File: config.mk
export PLATFORM = ihp-sg13g2
export DESIGN_NAME = fd_circle_fetch_ctrl
export DESIGN_NICKNAME = d
export VERILOG_FILES = /design/src/rtl/fd_pkg.sv /design/src/rtl/fd_circle_addr.sv /design/src/rtl/fd_circle_fetch_ctrl.sv
export SDC_FILE = /design/constraint.sdc
export NUM_CORES = 1
export LEC_CHECK = 0
export BUFFER_PORTS_ARGS = -buffer_cell sg13g2_buf_1
export CAP_MARGIN = 20
export CORE_UTILIZATION = 45
export CTS_BUF_LIST = sg13g2_buf_16
export CTS_CLUSTER_SIZE = 8
export DETAILED_ROUTE_END_ITERATION = 6
export PLACE_DENSITY = 0.7
export SYNTH_ARGS = -nofsm -noshare
export SYNTH_HDL_FRONTEND = slang
export SYNTH_SLANG_ARGS = --single-unit
File: constraint.sdc
create_clock -name clk -period 1.8 [get_ports clk]
set_input_delay 0.09 -clock clk [delete_from_list [all_inputs] [get_ports clk]]
set_output_delay 0.09 -clock clk [all_outputs]
set_load 0.02 [all_outputs]
File: src/rtl/fd_pkg.sv
// Shared constants, state encoding and circle geometry for the FAST9 circle fetcher.
// The offset table lists the radius-3 Bresenham circle clockwise, starting directly above the reference.
package fd_pkg;

   localparam int COLUMNS    = 180;
   localparam int ROWS       = 120;
   localparam int AW         = 15;
   localparam int DW         = 8;
   localparam int BORDER     = 3;
   localparam int NUM_CIRCLE = 16;

   typedef enum logic [2:0] {
      ST_IDLE,
      ST_CENTER,
      ST_CIRCLE,
      ST_DRAIN,
      ST_DONE
   } state_e;

   localparam int signed CIRCLE_OFS [NUM_CIRCLE] = '{
      -3*COLUMNS,     -3*COLUMNS + 1, -2*COLUMNS + 2, -COLUMNS + 3,
      3,              COLUMNS + 3,    2*COLUMNS + 2,  3*COLUMNS + 1,
      3*COLUMNS,      3*COLUMNS - 1,  2*COLUMNS - 2,  COLUMNS - 3,
      -3,             -COLUMNS - 3,   -2*COLUMNS - 2, -3*COLUMNS - 1
   };

   localparam logic [6:0] ROW_MIN = 7'(BORDER);
   localparam logic [6:0] ROW_MAX = 7'(ROWS - 1 - BORDER);
   localparam logic [7:0] COL_MIN = 8'(BORDER);
   localparam logic [7:0] COL_MAX = 8'(COLUMNS - 1 - BORDER);

   // Any row/col whose circle would leave the image, including out-of-range values.
   function automatic logic is_border(input logic [6:0] row, input logic [7:0] col);
      return (row < ROW_MIN) || (row > ROW_MAX) || (col < COL_MIN) || (col > COL_MAX);
   endfunction

   function automatic logic [AW-1:0] lin_addr(input logic [6:0] row, input logic [7:0] col);
      return AW'(row) * AW'(COLUMNS) + AW'(col);
   endfunction

endpackage

File: src/rtl/fd_circle_addr.sv
// Combinational circle address generator: reference address plus the table offset of one circle position.
// Arithmetic wraps modulo 2^AW, which only matters for border references that never read.
module fd_circle_addr
   import fd_pkg::*;
(
   input  logic [AW-1:0] ref_addr_i,
   input  logic [3:0]    idx_i,
   output logic [AW-1:0] addr_o
);

   logic [AW-1:0] ofs;

   always_comb begin
      ofs    = AW'(CIRCLE_OFS[idx_i]);
      addr_o = ref_addr_i + ofs;
   end

endmodule

File: src/rtl/fd_circle_fetch_ctrl.sv
// Fetches the centre pixel and the 16 FAST9 circle pixels around a reference and hands them
// downstream as one packed result under a valid/ack handshake.
module fd_circle_fetch_ctrl
   import fd_pkg::*;
(
   input  logic                     clk,
   input  logic                     reset_n,
   input  logic                     start,
   input  logic [6:0]               ref_row,
   input  logic [7:0]               ref_col,
   output logic                     busy,
   output logic                     sram_re,
   output logic [AW-1:0]            sram_addr,
   input  logic [DW-1:0]            sram_rdata,
   output logic                     result_valid,
   output logic                     result_border,
   output logic [AW-1:0]            result_addr,
   output logic [DW-1:0]            center_pix,
   output logic [NUM_CIRCLE*DW-1:0] circle_pix,
   input  logic                     result_ack
);

   state_e        state_q;
   logic [3:0]    idx_q;
   logic [AW-1:0] ref_addr_q;
   logic          busy_q;
   logic          sram_re_q;
   logic [AW-1:0] sram_addr_q;
   logic [4:0]    slot_q;
   logic          pend_q;
   logic [4:0]    pend_slot_q;
   logic          result_valid_q;
   logic          result_border_q;
   logic [DW-1:0] center_q;
   logic [DW-1:0] circle_q [NUM_CIRCLE];

   logic [AW-1:0] ref_addr_d;
   logic          border_d;
   logic [3:0]    circ_idx_d;
   logic [AW-1:0] circ_addr_d;

   always_comb begin
      ref_addr_d = lin_addr(ref_row, ref_col);
      border_d   = is_border(ref_row, ref_col);
      circ_idx_d = (state_q == ST_CENTER) ? 4'd0 : idx_q + 4'd1;
   end

   // Address for the read issued in the following cycle.
   fd_circle_addr u_circle_addr (
      .ref_addr_i (ref_addr_q),
      .idx_i      (circ_idx_d),
      .addr_o     (circ_addr_d)
   );

   // slot_q tags each read (0 = centre, 1..16 = circle); pend_* delays it to the data cycle.
   always_ff @(posedge clk or negedge reset_n) begin
      if (!reset_n) begin
         state_q         <= ST_IDLE;
         idx_q           <= '0;
         ref_addr_q      <= '0;
         busy_q          <= 1'b0;
         sram_re_q       <= 1'b0;
         sram_addr_q     <= '0;
         slot_q          <= '0;
         pend_q          <= 1'b0;
         pend_slot_q     <= '0;
         result_valid_q  <= 1'b0;
         result_border_q <= 1'b0;
      end else begin
         pend_q      <= sram_re_q;
         pend_slot_q <= slot_q;
         case (state_q)
            ST_IDLE: begin
               if (start) begin
                  ref_addr_q <= ref_addr_d;
                  busy_q     <= 1'b1;
                  if (border_d) begin
                     state_q         <= ST_DONE;
                     result_valid_q  <= 1'b1;
                     result_border_q <= 1'b1;
                  end else begin
                     state_q         <= ST_CENTER;
                     result_border_q <= 1'b0;
                     sram_re_q       <= 1'b1;
                     sram_addr_q     <= ref_addr_d;
                     slot_q          <= 5'd0;
                  end
               end
            end
            ST_CENTER: begin
               state_q     <= ST_CIRCLE;
               idx_q       <= 4'd0;
               sram_addr_q <= circ_addr_d;
               slot_q      <= 5'd1;
            end
            ST_CIRCLE: begin
               if (idx_q == 4'(NUM_CIRCLE - 1)) begin
                  state_q     <= ST_DRAIN;
                  idx_q       <= 4'd0;
                  sram_re_q   <= 1'b0;
                  sram_addr_q <= '0;
                  slot_q      <= 5'd0;
               end else begin
                  idx_q       <= idx_q + 4'd1;
                  sram_addr_q <= circ_addr_d;
                  slot_q      <= slot_q + 5'd1;
               end
            end
            ST_DRAIN: begin
               state_q        <= ST_DONE;
               result_valid_q <= 1'b1;
            end
            ST_DONE: begin
               if (result_ack) begin
                  state_q        <= ST_IDLE;
                  result_valid_q <= 1'b0;
                  busy_q         <= 1'b0;
               end
            end
            default: begin
               state_q        <= ST_IDLE;
               busy_q         <= 1'b0;
               sram_re_q      <= 1'b0;
               sram_addr_q    <= '0;
               result_valid_q <= 1'b0;
            end
         endcase
      end
   end

   always_ff @(posedge clk or negedge reset_n) begin
      if (!reset_n) begin
         center_q <= '0;
         for (int i = 0; i < NUM_CIRCLE; i++) begin
            circle_q[i] <= '0;
         end
      end else if (pend_q) begin
         if (pend_slot_q == 5'd0) begin
            center_q <= sram_rdata;
         end
         for (int i = 0; i < NUM_CIRCLE; i++) begin
            if (pend_slot_q == 5'(i + 1)) begin
               circle_q[i] <= sram_rdata;
            end
         end
      end
   end

   for (genvar gi = 0; gi < NUM_CIRCLE; gi++) begin : g_pack
      assign circle_pix[DW*gi +: DW] = circle_q[gi];
   end

   assign busy          = busy_q;
   assign sram_re       = sram_re_q;
   assign sram_addr     = sram_addr_q;
   assign result_valid  = result_valid_q;
   assign result_border = result_border_q;
   assign result_addr   = ref_addr_q;
   assign center_pix    = center_q;

endmodule

File: ihp-sg13g2_excerpts/config.mk
# Excerpt of ihp-sg13g2/config.mk
# A value set with ?= is a default, which the design's own settings replace.
export DONT_USE_CELLS += \
sg13g2_lgcp_1 \
sg13g2_sighold \
sg13g2_slgcp_1 \
sg13g2_dfrbp_2
export IO_PLACER_V ?= Metal2
export IO_PLACER_H ?= Metal3
export CORE_MARGIN ?= 17.5
export PLACE_DENSITY ?= 0.65
export MIN_ROUTING_LAYER    ?= Metal2
export MAX_ROUTING_LAYER    ?= Metal5
File: ihp-sg13g2_excerpts/tech.lef
# Excerpt of ihp-sg13g2/lef/sg13g2_tech.lef
LAYER Metal2
  TYPE ROUTING ;
  DIRECTION VERTICAL ;
  PITCH 0.48 ;
  WIDTH 0.20 ;
END Metal2
LAYER Metal3
  TYPE ROUTING ;
  DIRECTION HORIZONTAL ;
  PITCH 0.42 ;
  WIDTH 0.20 ;
END Metal3
LAYER Metal4
  TYPE ROUTING ;
  DIRECTION VERTICAL ;
  PITCH 0.48 ;
  WIDTH 0.20 ;
END Metal4
LAYER Metal5
  TYPE ROUTING ;
  DIRECTION HORIZONTAL ;
  PITCH 0.42 ;
  WIDTH 0.20 ;
END Metal5
# Excerpt of ihp-sg13g2/lef/sg13g2_stdcell.lef
SITE CoreSite
  CLASS CORE ;
  SIZE 0.48 BY 3.78 ;
END CoreSite
File: ihp-sg13g2_excerpts/setRC.tcl
# Excerpt of ihp-sg13g2/setRC.tcl
# kohm/um and pF/um, for estimates until the routed wires are extracted.
set_layer_rc -layer Metal2 -resistance 2.53519E-03 -capacitance 1.69121E-04
set_layer_rc -layer Metal3 -resistance 1.54329E-03 -capacitance 1.82832E-04
set_layer_rc -layer Metal4 -resistance 6.31424E-04 -capacitance 1.66454E-04
set_layer_rc -layer Metal5 -resistance 6.84051E-04 -capacitance 8.57431E-05
set_wire_rc -signal -resistance 2.07259E-03 -capacitance 1.73072E-04
set_wire_rc -clock -resistance 2.48603E-03 -capacitance 1.44812E-04
File: ihp-sg13g2_excerpts/cells.lib
/* Parts of the Liberty data used for synthesis and timing (excerpt, values as in the source).
   Cells: for some kinds of gate, the type with the most instances after synthesis of run 1. Some
   cells of the worst setup path after layout of run 1 are included. Delay tables are given for some
   arcs of that path. Where several tables fit an arc's edges, the slowest sets its delay; tables
   that set no delay on this path are left out. Further tables are examples, with their first few
   index points only. Everything else is left out. */
/* ihp-sg13g2/lib/sg13g2_stdcell_typ_1p20V_25C.lib */
library (sg13g2_stdcell_typ_1p20V_25C) {
  delay_model : table_lookup;
  capacitive_load_unit (1,pf);
  leakage_power_unit : "1pW";
  time_unit : "1ns";
  voltage_unit : "1V";
  nom_temperature : 25;
  nom_voltage : 1.2;
  operating_conditions (sg13g2_stdcell_typ_1p20V_25C) {
    process : 1;
    temperature : 25;
    voltage : 1.2;
  }
  power_lut_template (POWER_7x7ds1) {
    variable_1 : input_transition_time;
    variable_2 : total_output_net_capacitance;
  }
  lu_table_template (TIMING_DELAY_7x7ds1) {
    variable_1 : input_net_transition;
    variable_2 : total_output_net_capacitance;
  }
  power_lut_template (passive_POWER_7x1ds1) {
    variable_1 : input_transition_time;
  }
  cell (sg13g2_a22oi_1) {
    area : 10.8486;
    pin (Y) {
      direction : "output";
      function : "!((A1*A2)+(B1*B2))";
      timing () {
        related_pin : "B1";
        timing_sense : negative_unate;
        timing_type : combinational;
        when : "(A1 * !A2)";
        cell_rise (TIMING_DELAY_7x7ds1) {
          index_1 ("0.0186, 0.0966, 0.174, 0.3294, 0.6408, 1.263, 2.5074");
          index_2 ("0.001, 0.0234, 0.039, 0.0648, 0.108, 0.18, 0.3");
          values ( \
            "0.0570122, 0.189285, 0.279486, 0.428416, 0.677611, 1.09264, 1.78424", \
            "0.0875936, 0.225227, 0.315707, 0.46484, 0.714441, 1.12967, 1.82213", \
            "0.108453, 0.259634, 0.350844, 0.499918, 0.749359, 1.16515, 1.85599", \
            "0.1374, 0.321113, 0.41991, 0.572738, 0.822456, 1.23777, 1.92887", \
            "0.176961, 0.416226, 0.535882, 0.70812, 0.969771, 1.38781, 2.07851", \
            "0.227735, 0.547114, 0.701041, 0.916426, 1.22169, 1.67299, 2.37297", \
            "0.292571, 0.718108, 0.926576, 1.20906, 1.60081, 2.14383, 2.92616" \
          );
        }
      }
    }
    pin (A1) {
      direction : "input";
      capacitance : 0.00310361;
    }
    pin (A2) {
      direction : "input";
      capacitance : 0.00309569;
    }
    pin (B1) {
      direction : "input";
      capacitance : 0.00303787;
    }
    pin (B2) {
      direction : "input";
      capacitance : 0.00301539;
    }
  }
  cell (sg13g2_and4_1) {
    area : 14.5152;
    pin (X) {
      direction : "output";
      function : "(A*B*C*D)";
      timing () {
        related_pin : "D";
        timing_sense : positive_unate;
        timing_type : combinational;
        cell_rise (TIMING_DELAY_7x7ds1) {
          index_1 ("0.0186, 0.0966, 0.174, 0.3294, 0.6408, 1.263, 2.5074");
          index_2 ("0.001, 0.0234, 0.039, 0.0648, 0.108, 0.18, 0.3");
          values ( \
            "0.139669, 0.222515, 0.268042, 0.340424, 0.460277, 0.659686, 0.992166", \
            "0.167619, 0.250848, 0.296248, 0.368772, 0.488779, 0.688332, 1.02136", \
            "0.188147, 0.272422, 0.317811, 0.390374, 0.51056, 0.710065, 1.04319", \
            "0.219707, 0.306693, 0.352879, 0.425586, 0.545731, 0.74549, 1.07782", \
            "0.266848, 0.358678, 0.406037, 0.478739, 0.599117, 0.799065, 1.13135", \
            "0.328531, 0.433812, 0.482444, 0.556144, 0.67682, 0.876498, 1.209", \
            "0.406744, 0.535035, 0.590055, 0.667628, 0.790693, 0.991839, 1.32368" \
          );
        }
      }
    }
    pin (A) {
      direction : "input";
      capacitance : 0.00236977;
    }
    pin (B) {
      direction : "input";
      capacitance : 0.00249579;
    }
    pin (C) {
      direction : "input";
      capacitance : 0.00249119;
    }
    pin (D) {
      direction : "input";
      capacitance : 0.00249915;
    }
  }
  cell (sg13g2_buf_1) {
    area : 7.2576;
    cell_leakage_power : 110.317;
    pin (X) {
      direction : "output";
      function : "A";
    }
    pin (A) {
      direction : "input";
      capacitance : 0.00226339;
    }
  }
  cell (sg13g2_dfrbpq_1) {
    area : 48.9888;
    cell_leakage_power : 510.516;
    pin (Q) {
      direction : "output";
      function : "IQ";
    }
    pin (CLK) {
      direction : "input";
      capacitance : 0.00276968;
      internal_power () {
        rise_power (passive_POWER_7x1ds1) {
          index_1 ("0.0186, 0.0966");
          values ( \
            "0.0110468, 0.0106605" \
          );
        }
      }
    }
    pin (D) {
      direction : "input";
      capacitance : 0.00141962;
    }
    pin (RESET_B) {
      direction : "input";
      capacitance : 0.00508666;
    }
    ff (IQ,IQN) {
      clear : "RESET_B'";
      clocked_on : "CLK";
      next_state : "D";
    }
  }
  cell (sg13g2_mux2_1) {
    area : 18.144;
    cell_leakage_power : 246.339;
    pin (X) {
      direction : "output";
      function : "(!S*A0)+(S*A1)";
      internal_power () {
        related_pin : "S";
        rise_power (POWER_7x7ds1) {
          index_1 ("0.0186, 0.0966");
          index_2 ("0.001, 0.0234, 0.039");
          values ( \
            "0.00907677, 0.00945737, 0.00948487", \
            "0.00898543, 0.00934673, 0.00940513" \
          );
        }
      }
    }
    pin (A0) {
      direction : "input";
      capacitance : 0.00278055;
    }
    pin (A1) {
      direction : "input";
      capacitance : 0.00288461;
    }
    pin (S) {
      direction : "input";
      capacitance : 0.00505031;
    }
  }
  cell (sg13g2_o21ai_1) {
    area : 9.072;
    pin (Y) {
      direction : "output";
      function : "!((A1+A2)*B1)";
      timing () {
        related_pin : "A1";
        timing_sense : negative_unate;
        timing_type : combinational;
        cell_rise (TIMING_DELAY_7x7ds1) {
          index_1 ("0.0186, 0.0966, 0.174, 0.3294, 0.6408, 1.263, 2.5074");
          index_2 ("0.001, 0.0234, 0.039, 0.0648, 0.108, 0.18, 0.3");
          values ( \
            "0.0668415, 0.223627, 0.330984, 0.508018, 0.804765, 1.29807, 2.12143", \
            "0.0953483, 0.256032, 0.363672, 0.540956, 0.837477, 1.33134, 2.15476", \
            "0.113884, 0.283765, 0.391799, 0.569293, 0.86581, 1.36012, 2.18272", \
            "0.14018, 0.334521, 0.447091, 0.626565, 0.923634, 1.41808, 2.24234", \
            "0.177062, 0.419033, 0.545726, 0.737104, 1.04045, 1.5361, 2.35958", \
            "0.230108, 0.545586, 0.69841, 0.92049, 1.25197, 1.76604, 2.59242", \
            "0.311662, 0.729801, 0.929623, 1.20332, 1.59581, 2.17108, 3.04503" \
          );
        }
      }
    }
    pin (A1) {
      direction : "input";
      capacitance : 0.00337155;
    }
    pin (A2) {
      direction : "input";
      capacitance : 0.0033406;
    }
    pin (B1) {
      direction : "input";
      capacitance : 0.00320963;
    }
  }
}
# Use of the excerpt's cells after synthesis of run 1
[synth_cell_usage]
columns = ["cell_type", "n", "area_um2"]
rows = [
  ["dfrbpq_1", 188, 9209.9],
  ["mux2_1", 152, 2757.9],
  ["buf_1", 81, 587.9],
  ["o21ai_1", 77, 698.5],
  ["a22oi_1", 27, 292.9],
  ["and4_1", 1, 14.5],
  ["other types (24)", 490, 4764.6],
  ["all cells", 1016, 18326.2],
]

# Slew, load and delay along the final worst setup path of run 1
# Extracted parasitics: loads include the wires, and delays are computed at the effective capacitance, not at the whole load.
[layout_path_start]
path_kind = "register to register"
launch_clock_arrival_ns = 0.2814
[layout_path_arcs]
columns = ["cell_type", "arc", "edge_in_out", "input_wire_delay_ns", "in_slew_ns", "fanout", "load_pF", "arc_delay_ns", "t_out_ns"]
rows = [
  ["dfrbpq_2", "CLK->Q", "rise->rise", 0.0000, 0.0210, 6, 0.0225, 0.2023, 0.4837],
  ["nand2b_1", "A_N->Y", "rise->rise", 0.0002, 0.0576, 2, 0.0095, 0.0937, 0.5776],
  ["a221oi_1", "B2->Y", "rise->fall", 0.0001, 0.0553, 2, 0.0102, 0.1044, 0.6821],
  ["nor4_2", "A->Y", "fall->rise", 0.0001, 0.1044, 3, 0.0132, 0.2121, 0.8942],
  ["o21ai_1", "A2->Y", "rise->fall", 0.0002, 0.1696, 2, 0.0074, 0.1092, 1.0036],
  ["a221oi_1", "B2->Y", "fall->rise", 0.0000, 0.0687, 1, 0.0126, 0.2302, 1.2339],
  ["buf_2", "A->X", "rise->rise", 0.0003, 0.2180, 3, 0.0126, 0.1463, 1.3805],
  ["o21ai_1", "A2->Y", "rise->fall", 0.0001, 0.0438, 1, 0.0039, 0.0597, 1.4403],
  ["buf_2", "A->X", "fall->fall", 0.0000, 0.0442, 5, 0.0289, 0.1105, 1.5509],
  ["o21ai_1", "A1->Y", "fall->rise", 0.0003, 0.0564, 2, 0.0071, 0.1241, 1.6752],
  ["and4_1", "D->X", "rise->rise", 0.0001, 0.1139, 3, 0.0164, 0.2294, 1.9047],
  ["buf_1", "A->X", "rise->rise", 0.0003, 0.0897, 1, 0.0082, 0.1012, 2.0062],
  ["a21oi_2", "B1->Y", "rise->fall", 0.0001, 0.0439, 1, 0.0060, 0.0332, 2.0394],
  ["mux2_1", "S->X", "fall->fall", 0.0001, 0.0440, 1, 0.0035, 0.1256, 2.1652],
  ["a22oi_1", "B1->Y", "fall->rise", 0.0000, 0.0370, 1, 0.0021, 0.0707, 2.2359],
]
[layout_path_end]
arrival_ns = 2.2359
required_ns = 1.9540
path_slack_ns = -0.2818

==> results of run 1 <==
-- metal layers --
metal,up-vias,GRT usage,wire length (um)
Metal1,4476,-,-
Metal2,3986,0.2390,22420
Metal3,157,0.1446,18040
Metal4,0,0.002169,890
Metal5,-,0,0
-- state kept, by name, summed over array words and instances, names as in the netlist --
register / flops
circle_pix: 128
result_addr: 15
sram_addr: 15
center_pix: 8
pend_slot_q: 5
slot_q: 5
idx_q: 4
state_q: 3
busy: 1
pend_q: 1
result_border: 1
result_valid: 1
sram_re: 1
-- power breakdown --
| part | total [mW] | switching [mW] | internal, mW |
|---|---|---|---|
| Combinational | 6.91 | 3.88 | 3.02 |
| Clock | 5.50 | 1.55 | 3.95 |
| Sequential | 8.24 | 0.632 | 7.60 |
| Total | 20.6 | 6.07 | 14.6 |
-- worst reg2reg max path, delay by kind of cell, from the launching register on --
kind / cells / stage delay, ns
buffers and inverters: 3 / 0.36
and+or+nand+nor: 3 / 0.53
muxes: 1 / 0.13
AOI/OAI and AO/OA: 7 / 0.72
DFF: 1 / 0.20
-- layout make-up --
class	instances	area, um^2	share of cell area
flip-flops and latches	188	9221	0.3934
repair buffers	466	3647	0.1556
inverters	29	157.9	0.006734
clock inverters	5	27.22	0.001161
clock buffers	49	2223	0.09482
multi-input cells	695	8165	0.3483
-- per-stage QoR --
stage	hold WS, ns	setup slack (ns)	power (mW)	util
after CTS	0.02047	-0.2031	20.53	0.5798
after detailed placement	0.2220	-0.2986	14.78	0.5200
after global routing	0.03231	-0.3774	21.61	0.5818
final	0.06767	-0.2818	20.65	0.5818
after floorplan	0.1870	-0.1666	12.54	-
after global placement	0.2177	-0.2483	14.62	0.5200
-- logic make-up after synthesis --
group                     count (synthesis)  share of synthesized area
and+or+nand+nor                         288                     0.1358
muxes                                   152                     0.1505
buffers and inverters                   133                    0.05515
AOI/OAI and AO/OA                       188                     0.1029
DFF                                     188                     0.5026
xor gates and xnor gates                 67                    0.05307
-- cell usage in the layout (no fill, tap or decap), types with 13 or more instances in the layout --
| master | n |
|---|---|
| mux2_1 | 152 |
| nand2_1 | 66 |
| buf_16 | 49 |
| a221oi_1 | 17 |
| nand3_1 | 22 |
| or2_1 | 13 |
| buf_2 | 31 |
| nand2b_1 | 22 |
| xor2_1 | 13 |
| a22oi_1 | 27 |
| o21ai_1 | 77 |
| dfrbpq_1 | 182 |
| nor2b_1 | 26 |
| nor2_1 | 57 |
| and2_1 | 21 |
| xnor2_1 | 54 |
| a21oi_1 | 50 |
| inv_1 | 34 |
| nor3_1 | 24 |
| buf_1 | 419 |
-- timing repair --
action | 4_1_cts | 5_1_grt
resized for setup | 10 | 24
endpoints found under the setup margin | 10 | 12
pin swaps | 24 | 30
setup buffers | 16 | 12
hold buffers | 1 | 0
endpoints found under the hold margin | 1 | 0
-- how the worst max path moves through the flow --
stage / start / cells after the start / slack (ns) / to
6_report: idx_q[2] / 14 / -0.28 / sram_addr[12]
2_1_floorplan: idx_q[3] / 14 / -0.17 / sram_addr[14]
5_1_grt: idx_q[2] / 14 / -0.38 / sram_addr[12]
3_3_place_gp: idx_q[2] / 14 / -0.25 / sram_addr[12]
3_5_place_dp: idx_q[2] / 12 / -0.30 / sram_addr[13]
4_1_cts: idx_q[2] / 12 / -0.20 / sram_addr[14]
==> flow_summary.yaml, run 1 <==
outcome:
  status: "complete, but fails checks"
  violations: "fanout limit, setup timing"
floorplanning:
  ioPinCount: 197
  nWellTaps: 0
  die_area_um2: 56080
  die_h_um: 236.8
  start_util: 0.4549
  die_width_um: 236.8
  num_rows: 53
  core-area_um2: 40290
clocking:
  htreeDepth: 5
  cts_max_path_buffers: 3
  clock_latency_ns: 0.29
  cts_tree: "built"
  cts_buffers: 49
  clock_sink_count: 188
  cts_root_buf: "buf_16"
  clk_pin_slew_ns: 0.02
setup_path:
  r2r-end: "sram_addr[12]"
  critPathTopFamily: "compound AO/OA/AOI/OAI gates"
  cp.arrival_ns: 2.24
  r2r_slack_ns: -0.28
  worstPathCellList: "nand2b_1, a221oi_1, nor4_2, o21ai_1, a221oi_1, buf_2, o21ai_1, buf_2, o21ai_1, and4_1, buf_1, a21oi_2, mux2_1, a22oi_1"
  cpMostUsedCell: "o21ai_1"
  path_buf_inv: 3
  path_max_fanout: 6
  regToRegStartpoint: "idx_q[2]"
  r2r_cells: 14
  crit_required_ns: 1.95
  cp-end-kind: "flip-flop"
  max_stage_delay_ns: 0.23
  startpoint_type: "flip-flop"
  criticalPathCategory: "reg2reg"
  slowest_stage: "a221oi_1"
detailed_routing:
  drc: 0
  antenna_left: 0
  num_vias: 8619
  wl_um: 41340
  avgViaCountPerCell: 6.019
  firstDrtPassIters: 4
  avgRoutedWirePerCell_um: 28.87
  drt_iter0_drc: 464
logic_synthesis:
  synthesis.area_um2: 18330
  netlist_top_cells_area: "dfrbpq_1, mux2_1, xnor2_1"
  avgSynthCellArea_um2: 18.04
  synth_top_area_share: 0.5026
  synth_seq_cells: 188
  netlist-cell-type-count: 30
  synth_commonest_cells: "dfrbpq_1, mux2_1, buf_1"
  synth_cells: 1016
  ys_seq_area_frac: 0.5026
  syn_nets: 1043
  synth.most_common_cell: "dfrbpq_1"
  synth_area_leader_cell: "dfrbpq_1"
  synth_ff_type: "dfrbpq_1"
  yosysWarnings: 1
hold_path:
  min_to: "circle_pix[17]"
  hold_path.class: "in2reg"
  worstHoldStart: "sram_rdata[1]"
  whs_path_depth: 2
timing:
  hold_viol_final: 0
  setup_viol: 10
  tns_ns: -1.692
  finalCritPeriodShare: 1.157
  fin_skew_ns: 0.006939
  finalCriticalPeriod_ns: 2.082
  max_freq_mhz: 480.3
  worstMarginPinSlew_ns: 0.3980
  slew_viol_final: 0
  relSlewSlack: 0.8413
  final.setup.worst_slack_ns: -0.2818
  rsz0062_at_grt: "yes"
  fanout_violations: 1
global_route:
  first_global_vias: 8660
  grt_antenna_before_repair: 0
  track_usage: 0.09409
  grt_overflow: 0
  grt_max_degree: 17
  grt_pass1_wl_um: 61730
job:
  maxCapViolCount: 0
cells_and_area:
  final_nets: 1456
  fillers: 2059
  stdcell_count: 1432
  syn_to_final_growth_pct: 27.90
  fin_area_um2: 23440
  antenna_cells: 0
  final_layout_size_suffix_gt1_frac: 0.07961
pwr:
  ir_drop_mv: 21.33
  powerDensity_nw_per_um2: 880.8
  p_leak_nw: 1237
placement:
  place.gp.congestion: 0.4948
  dp.cells: 1364
  dp_hpwl_um: 31780
  io_buffers: 196
  placed_area_um2: 20950
Power figures use the tool's default switching activity.
==> run 2: changes to the inputs <==
--- a/config.mk
+++ b/config.mk
@@ -13,4 +13,5 @@
 export DETAILED_ROUTE_END_ITERATION = 6
 export PLACE_DENSITY = 0.7
+export SKIP_LAST_GASP = 1
 export SYNTH_ARGS = -nofsm -noshare
 export SYNTH_HDL_FRONTEND = slang
==> constraint.sdc (replaced) <==
create_clock -name clk -period 1.8 [get_ports clk]
set_input_delay 0.27 -clock clk [delete_from_list [all_inputs] [get_ports clk]]
set_output_delay 0.27 -clock clk [all_outputs]
set_load 0.02 [all_outputs]
==> run 2 against run 1 <==
  * The flow still finishes with violations (fanout limit, setup timing)
  * Via count rose by 3.7%
  * Clock power barely moved
  * Largest power group unchanged
  * Critical path depth rose by 1
  * Sequential power is essentially flat
  * Flip-flop and latch count unchanged
==> flow_summary.yaml, run 2 (synthesized netlist as in run 1, its figures left out) <==
detailed_routing:
  firstDrtPassIters: 4
  drt_iter0_drc: 553
  avgViaCountPerCell: 6.026
  wl_um: 42150
  drc: 0
  avgRoutedWirePerCell_um: 28.40
  antenna_left: 0
  num_vias: 8942
pwr:
  seqPwrFrac: 0.397
  clkPwrFrac: 0.264
  switching_power_mw: 6.112
  p_comb_frac: 0.339
  powerDensity_nw_per_um2: 862.2
  ir_drop_mv: 13.95
  p_leak_nw: 1210
  switching_share: 0.2938
  p_int_mw: 14.69
setup_path:
  path_max_fanout: 5
  startpoint_type: "flip-flop"
  max_stage_delay_ns: 0.25
  r2r-end: "sram_addr[12]"
  cpMostUsedCell: "buf_2"
  crit_required_ns: 1.95
  critPathTopFamily: "compound AO/OA/AOI/OAI gates"
  criticalPathCategory: "reg2reg"
  path_buf_inv: 4
  r2r_slack_ns: -0.22
  regToRegStartpoint: "idx_q[2]"
  cp.arrival_ns: 2.17
  worstPathCellList: "buf_2, nand2_1, a21oi_1, nor4_2, a21oi_1, a221oi_1, buf_2, o21ai_1, buf_2, o21ai_1, and4_2, buf_1, a21oi_2, mux2_1, a22oi_1"
  r2r_cells: 15
  cp-end-kind: "flip-flop"
  slowest_stage: "and4_2"
timing:
  finalCritPeriodShare: 1.123
  setup_viol: 10
  worstMarginPinSlew_ns: 0.4018
  tns_ns: -1.296
  slew_viol_final: 0
  max_freq_mhz: 494.8
  rsz0062_at_grt: "yes"
  fanout_violations: 1
  final.setup.worst_slack_ns: -0.2209
  relSlewSlack: 0.8398
  hold_viol_final: 0
  finalCriticalPeriod_ns: 2.021
  fin_skew_ns: 0.01535
  whs_ns: 0.1970
clocking:
  cts_root_buf: "buf_16"
  clock_sink_count: 188
  clock_latency_ns: 0.29
  cts_tree: "built"
  cts_hold_buf: 0
  cts_buffers: 49
  clk_pin_slew_ns: 0.02
  cts_max_path_buffers: 3
  htreeDepth: 5
floorplanning:
  ioPinCount: 197
  start_util: 0.4549
  die_h_um: 236.8
  num_rows: 53
  nWellTaps: 0
  core-area_um2: 40290
  die_width_um: 236.8
  die_area_um2: 56080
placement:
  io_buffers: 196
  dp_hpwl_um: 32240
  place.gp.congestion: 0.4814
cells_and_area:
  largest_reg_flops: 128
  final_util: 0.5988
  antenna_cells: 0
  syn_to_final_growth_pct: 31.64
  final_nets: 1507
  final_common_cell: "buf_1"
  mostFrequentLayoutCells: "buf_1, dfrbpq_1, mux2_1"
  fillers: 1986
  final_layout_size_suffix_gt1_frac: 0.09299
global_route:
  grt_antenna_before_repair: 0
  grt_max_degree: 17
  grt_overflow: 0
  track_usage: 0.09603
  first_global_vias: 8926
  grt_pass1_wl_um: 63410
outcome:
  violations: "fanout limit, setup timing"
  status: "complete, but fails checks"
hold_path:
  hold_path.class: "in2reg"
  worstHoldStart: "sram_rdata[1]"
  whs_path_depth: 2
  min_to: "circle_pix[17]"
job:
  maxCapViolCount: 0
run 2: cell types whose count changed in the layout (fill, tap and decap cells not counted), moves of 3 or more:
cell | before | now
buf_1 | 419 | 456
buf_4 | 5 | 8
buf_16 | 49 | 53
a21oi_1 | 50 | 47
buf_8 | 10 | 17
a21oi_2 | 6 | 9
run 2: what timing repair did:
| action | CTS | global route |
|---|---|---|
| setup endpoints to repair | 11 | 20 |
| setup buffers | 18 | 15 |
| gates resized for setup | 21 | 46 |
| pin swaps | 25 | 43 |
| endpoints found under the hold margin | 0 | 0 |
run 2: through the flow:
step | std cells | worst slack, ns | total power, mW | area, um^2
6_report | 1484 | -0.2209 | 20.80 | 24130
5_1_grt | 1484 | -0.4147 | 21.82 | 24130
4_1_cts | 1478 | -0.1719 | 20.82 | 23770
3_5_place_dp | 1406 | -0.3078 | 15.03 | 21270
3_3_place_gp | 1406 | -0.2692 | 14.86 | 21270
2_1_floorplan | 1016 | -0.1666 | 12.57 | 18580
run 2: how the worst max path moves through the flow:
stage	startpoint	endpoint	slack, ns	depth (start not counted)
4_1_cts	idx_q[3]	sram_addr[14]	-0.17	13
5_1_grt	idx_q[1]	sram_addr[14]	-0.41	14
6_report	idx_q[2]	sram_addr[12]	-0.22	15
2_1_floorplan	idx_q[3]	sram_addr[14]	-0.17	14
3_5_place_dp	ref_row[4]	result_addr[13]	-0.31	13
3_3_place_gp	ref_row[2]	sram_addr[13]	-0.27	14
run 2: area by class of cell:
class	count	area, um^2	share of cell area
sequential	188	9219	0.3821
clock inverter	6	32.66	0.001354
multi-input combinational	695	8194	0.3396
clock buffer	49	2223	0.09213
timing repair buffer	517	4298	0.1782
inverter	29	159.7	0.006618
run 2: power by group through the flow:
stage | clock network [mW] | logic, mW | registers, mW
6_report | 5.49 | 7.05 | 8.26
3_3_place_gp | 0 | 6.61 | 8.25
5_1_grt | 5.70 | 7.73 | 8.38
4_1_cts | 5.51 | 7.05 | 8.26
2_1_floorplan | 0 | 3.85 | 8.73
3_5_place_dp | 0 | 6.75 | 8.28
run 2: metal layers:
metal	track usage	up-vias	routed length (um)
Metal2	0.2466	4141	22850
Metal5	0	-	0
Metal4	0.002169	0	1149
Metal3	0.1455	216	18150
Metal1	-	4585	-
run 2: worst reg2reg max path, stage delays in order (launching register included):
cell and delay, ns:
dfrbpq_2 0.20, buf_2 0.11, nand2_1 0.05, a21oi_1 0.08, nor4_2 0.20, a21oi_1 0.11, a221oi_1 0.16, buf_2 0.12
o21ai_1 0.07, buf_2 0.11, o21ai_1 0.13, and4_2 0.25, buf_1 0.09, a21oi_2 0.03, mux2_1 0.13, a22oi_1 0.07
==> run 3: changes to the inputs <==
Settings changed: PLACE_DENSITY 0.7 to 0.79.
==> run 3 against run 2 <==
  * The flow still finishes with violations (fanout limit, setup timing)
  * Register-to-register slack got worse by 0.03 ns
  * Critical endpoint is now sram_addr[10]
  * Sequential power about the same
  * Clock skew decreased by 0.0046 ns
  * First-iteration DRC count decreased by 4.2%
  * Cell count decreased by 1.9%
  * Wire length increased by 4.2%
  * Via count increased by 2.3%
  * Critical path depth increased by 1
  * Die area unchanged
  * Clock power about the same
  * Global-route usage increased by 0.44 points
==> flow_summary.yaml, run 3 (synthesized netlist as in run 1, its figures left out) <==
timing:
  fin_skew_ns: 0.01070
  fanout_violations: 1
  relSlewSlack: 0.8275
  tns_ns: -2.077
  worstMarginPinSlew_ns: 0.4326
  finalCriticalPeriod_ns: 2.055
  slew_viol_final: 0
  finalCritPeriodShare: 1.142
  setup_viol: 11
  final.setup.worst_slack_ns: -0.2550
  hold_viol_final: 0
  rsz0062_at_grt: "yes"
  max_freq_mhz: 486.6
floorplanning:
  nWellTaps: 0
  num_rows: 53
  die_h_um: 236.8
  ioPinCount: 197
  core-area_um2: 40290
  start_util: 0.4549
  die_width_um: 236.8
  die_area_um2: 56080
clocking:
  clock_latency_ns: 0.29
  clk_pin_slew_ns: 0.02
  cts_hold_buf: 0
  cts_root_buf: "buf_16"
  cts_buffers: 49
  cts_tree: "built"
  clock_sink_count: 188
  cts_max_path_buffers: 3
  htreeDepth: 5
setup_path:
  regToRegStartpoint: "idx_q[2]"
  r2r_slack_ns: -0.26
  path_max_fanout: 7
  crit_required_ns: 1.95
  critPathLaunch: "idx_q[2]"
  startpoint_type: "flip-flop"
  cpMostUsedCell: "o21ai_1"
  worstPathCellList: "buf_1, nor2b_2, a221oi_1, a21o_1, o21ai_1, buf_1, nand3b_1, o21ai_1, buf_2, o21ai_1, buf_2, buf_1, nand3_1, xnor2_1, a22oi_1, o21ai_1"
  criticalPathCategory: "reg2reg"
  cp.arrival_ns: 2.21
  slowest_stage: "dfrbpq_2"
  cp-end-kind: "flip-flop"
  max_stage_delay_ns: 0.21
pwr:
  p_comb_frac: 0.338
  ir_drop_mv: 12.93
  p_leak_nw: 1235
  powerDensity_nw_per_um2: 875.1
  clkPwrFrac: 0.265
  seqPwrFrac: 0.397
  switching_power_mw: 6.211
  p_int_mw: 14.64
  switching_share: 0.2978
global_route:
  grt_max_degree: 17
  grt_overflow: 0
  first_global_vias: 9143
  track_usage: 0.1004
  grt_antenna_before_repair: 0
  grt_pass1_wl_um: 65750
cells_and_area:
  final_nets: 1480
  final_layout_size_suffix_gt1_frac: 0.1023
  fin_area_um2: 23830
  antenna_cells: 0
  largest_reg_flops: 128
  mostFrequentLayoutCells: "buf_1, dfrbpq_1, mux2_1"
  final_common_cell: "buf_1"
  syn_to_final_growth_pct: 30.04
placement:
  dp_hpwl_um: 32300
  placed_area_um2: 21070
  place.gp.congestion: 0.4948
  io_buffers: 196
outcome:
  status: "complete, but fails checks"
  violations: "fanout limit, setup timing"
detailed_routing:
  avgViaCountPerCell: 6.282
  num_vias: 9146
  drt_iter0_drc: 530
  wl_um: 43930
  drc: 0
  avgRoutedWirePerCell_um: 30.17
  antenna_left: 0
  firstDrtPassIters: 5
hold_path:
  worstHoldStart: "sram_rdata[6]"
  hold_path.class: "in2reg"
job:
  maxCapViolCount: 0
==> run 3: repair_timing <==
| action | 4_1_cts | 5_1_grt |
|---|---|---|
| gates cloned | 0 | 0 |
| resized for setup | 15 | 44 |
| setup buffers | 22 | 14 |
| setup endpoints to repair | 10 | 16 |
| pin swaps | 25 | 45 |
==> run 3: area by class of cell <==
| class | count | area (um^2) |
|---|---|---|
| Timing Repair Buffer | 490 | 4004 |
| Multi-Input combinational cell | 695 | 8197 |
| Sequential cell | 188 | 9221 |
| Clock inverter | 5 | 27.22 |
| Inverter | 29 | 159.7 |
| Clock buffer | 49 | 2223 |
| Fill cell | 1945 | 16460 |
==> run 3: path summary, 6_finish.rpt <==
kind                                   to  depth (start not counted)
min in group asynchronous  circle_pix[30]                          1
min reg2reg                pend_slot_q[4]                          0
max in group asynchronous  result_addr[9]                          3
max reg2reg                 sram_addr[10]                         16
max                         sram_addr[10]                         16
min                        circle_pix[22]                          2
==> run 3: per-layer routing <==
metal | wire, um | GRT usage | up-vias
Metal1 | - | - | 4537
Metal3 | 19480 | 0.1562 | 289
Metal5 | 6 | 0 | -
Metal4 | 1714 | 0.001084 | 2
Metal2 | 22730 | 0.2538 | 4318
==> run 3: power groups by stage <==
stage | clock network [mW] | registers [mW] | logic, mW
after floorplan | 0 | 8.73 | 3.85
after global placement | 0 | 8.24 | 6.38
after detailed placement | 0 | 8.28 | 6.56
after CTS | 5.53 | 8.28 | 6.92
after global routing | 5.72 | 8.41 | 7.69
final | 5.52 | 8.29 | 7.05
==> run 3: critical path, delay by kind of cell, from the launching register on <==
kind	cells	cell delay (ns)
simple gates	3	0.29
flops	1	0.21
buf+inv	5	0.55
compound gates	7	0.77
xor+xnor	1	0.10
==> run 3: metrics by stage <==
step	hold slack, ns	util	power (mW)	instances	setup slack, ns
after floorplan	0.1911	-	12.57	1016	-0.1666
after global placement	0.2175	0.5229	14.62	1371	-0.2820
after detailed placement	0.2172	0.5229	14.84	1371	-0.3299
after CTS	0.2026	0.5839	20.73	1446	-0.2031
after global routing	0.1966	0.5915	21.82	1456	-0.4030
final	0.2205	0.5915	20.86	1456	-0.2550
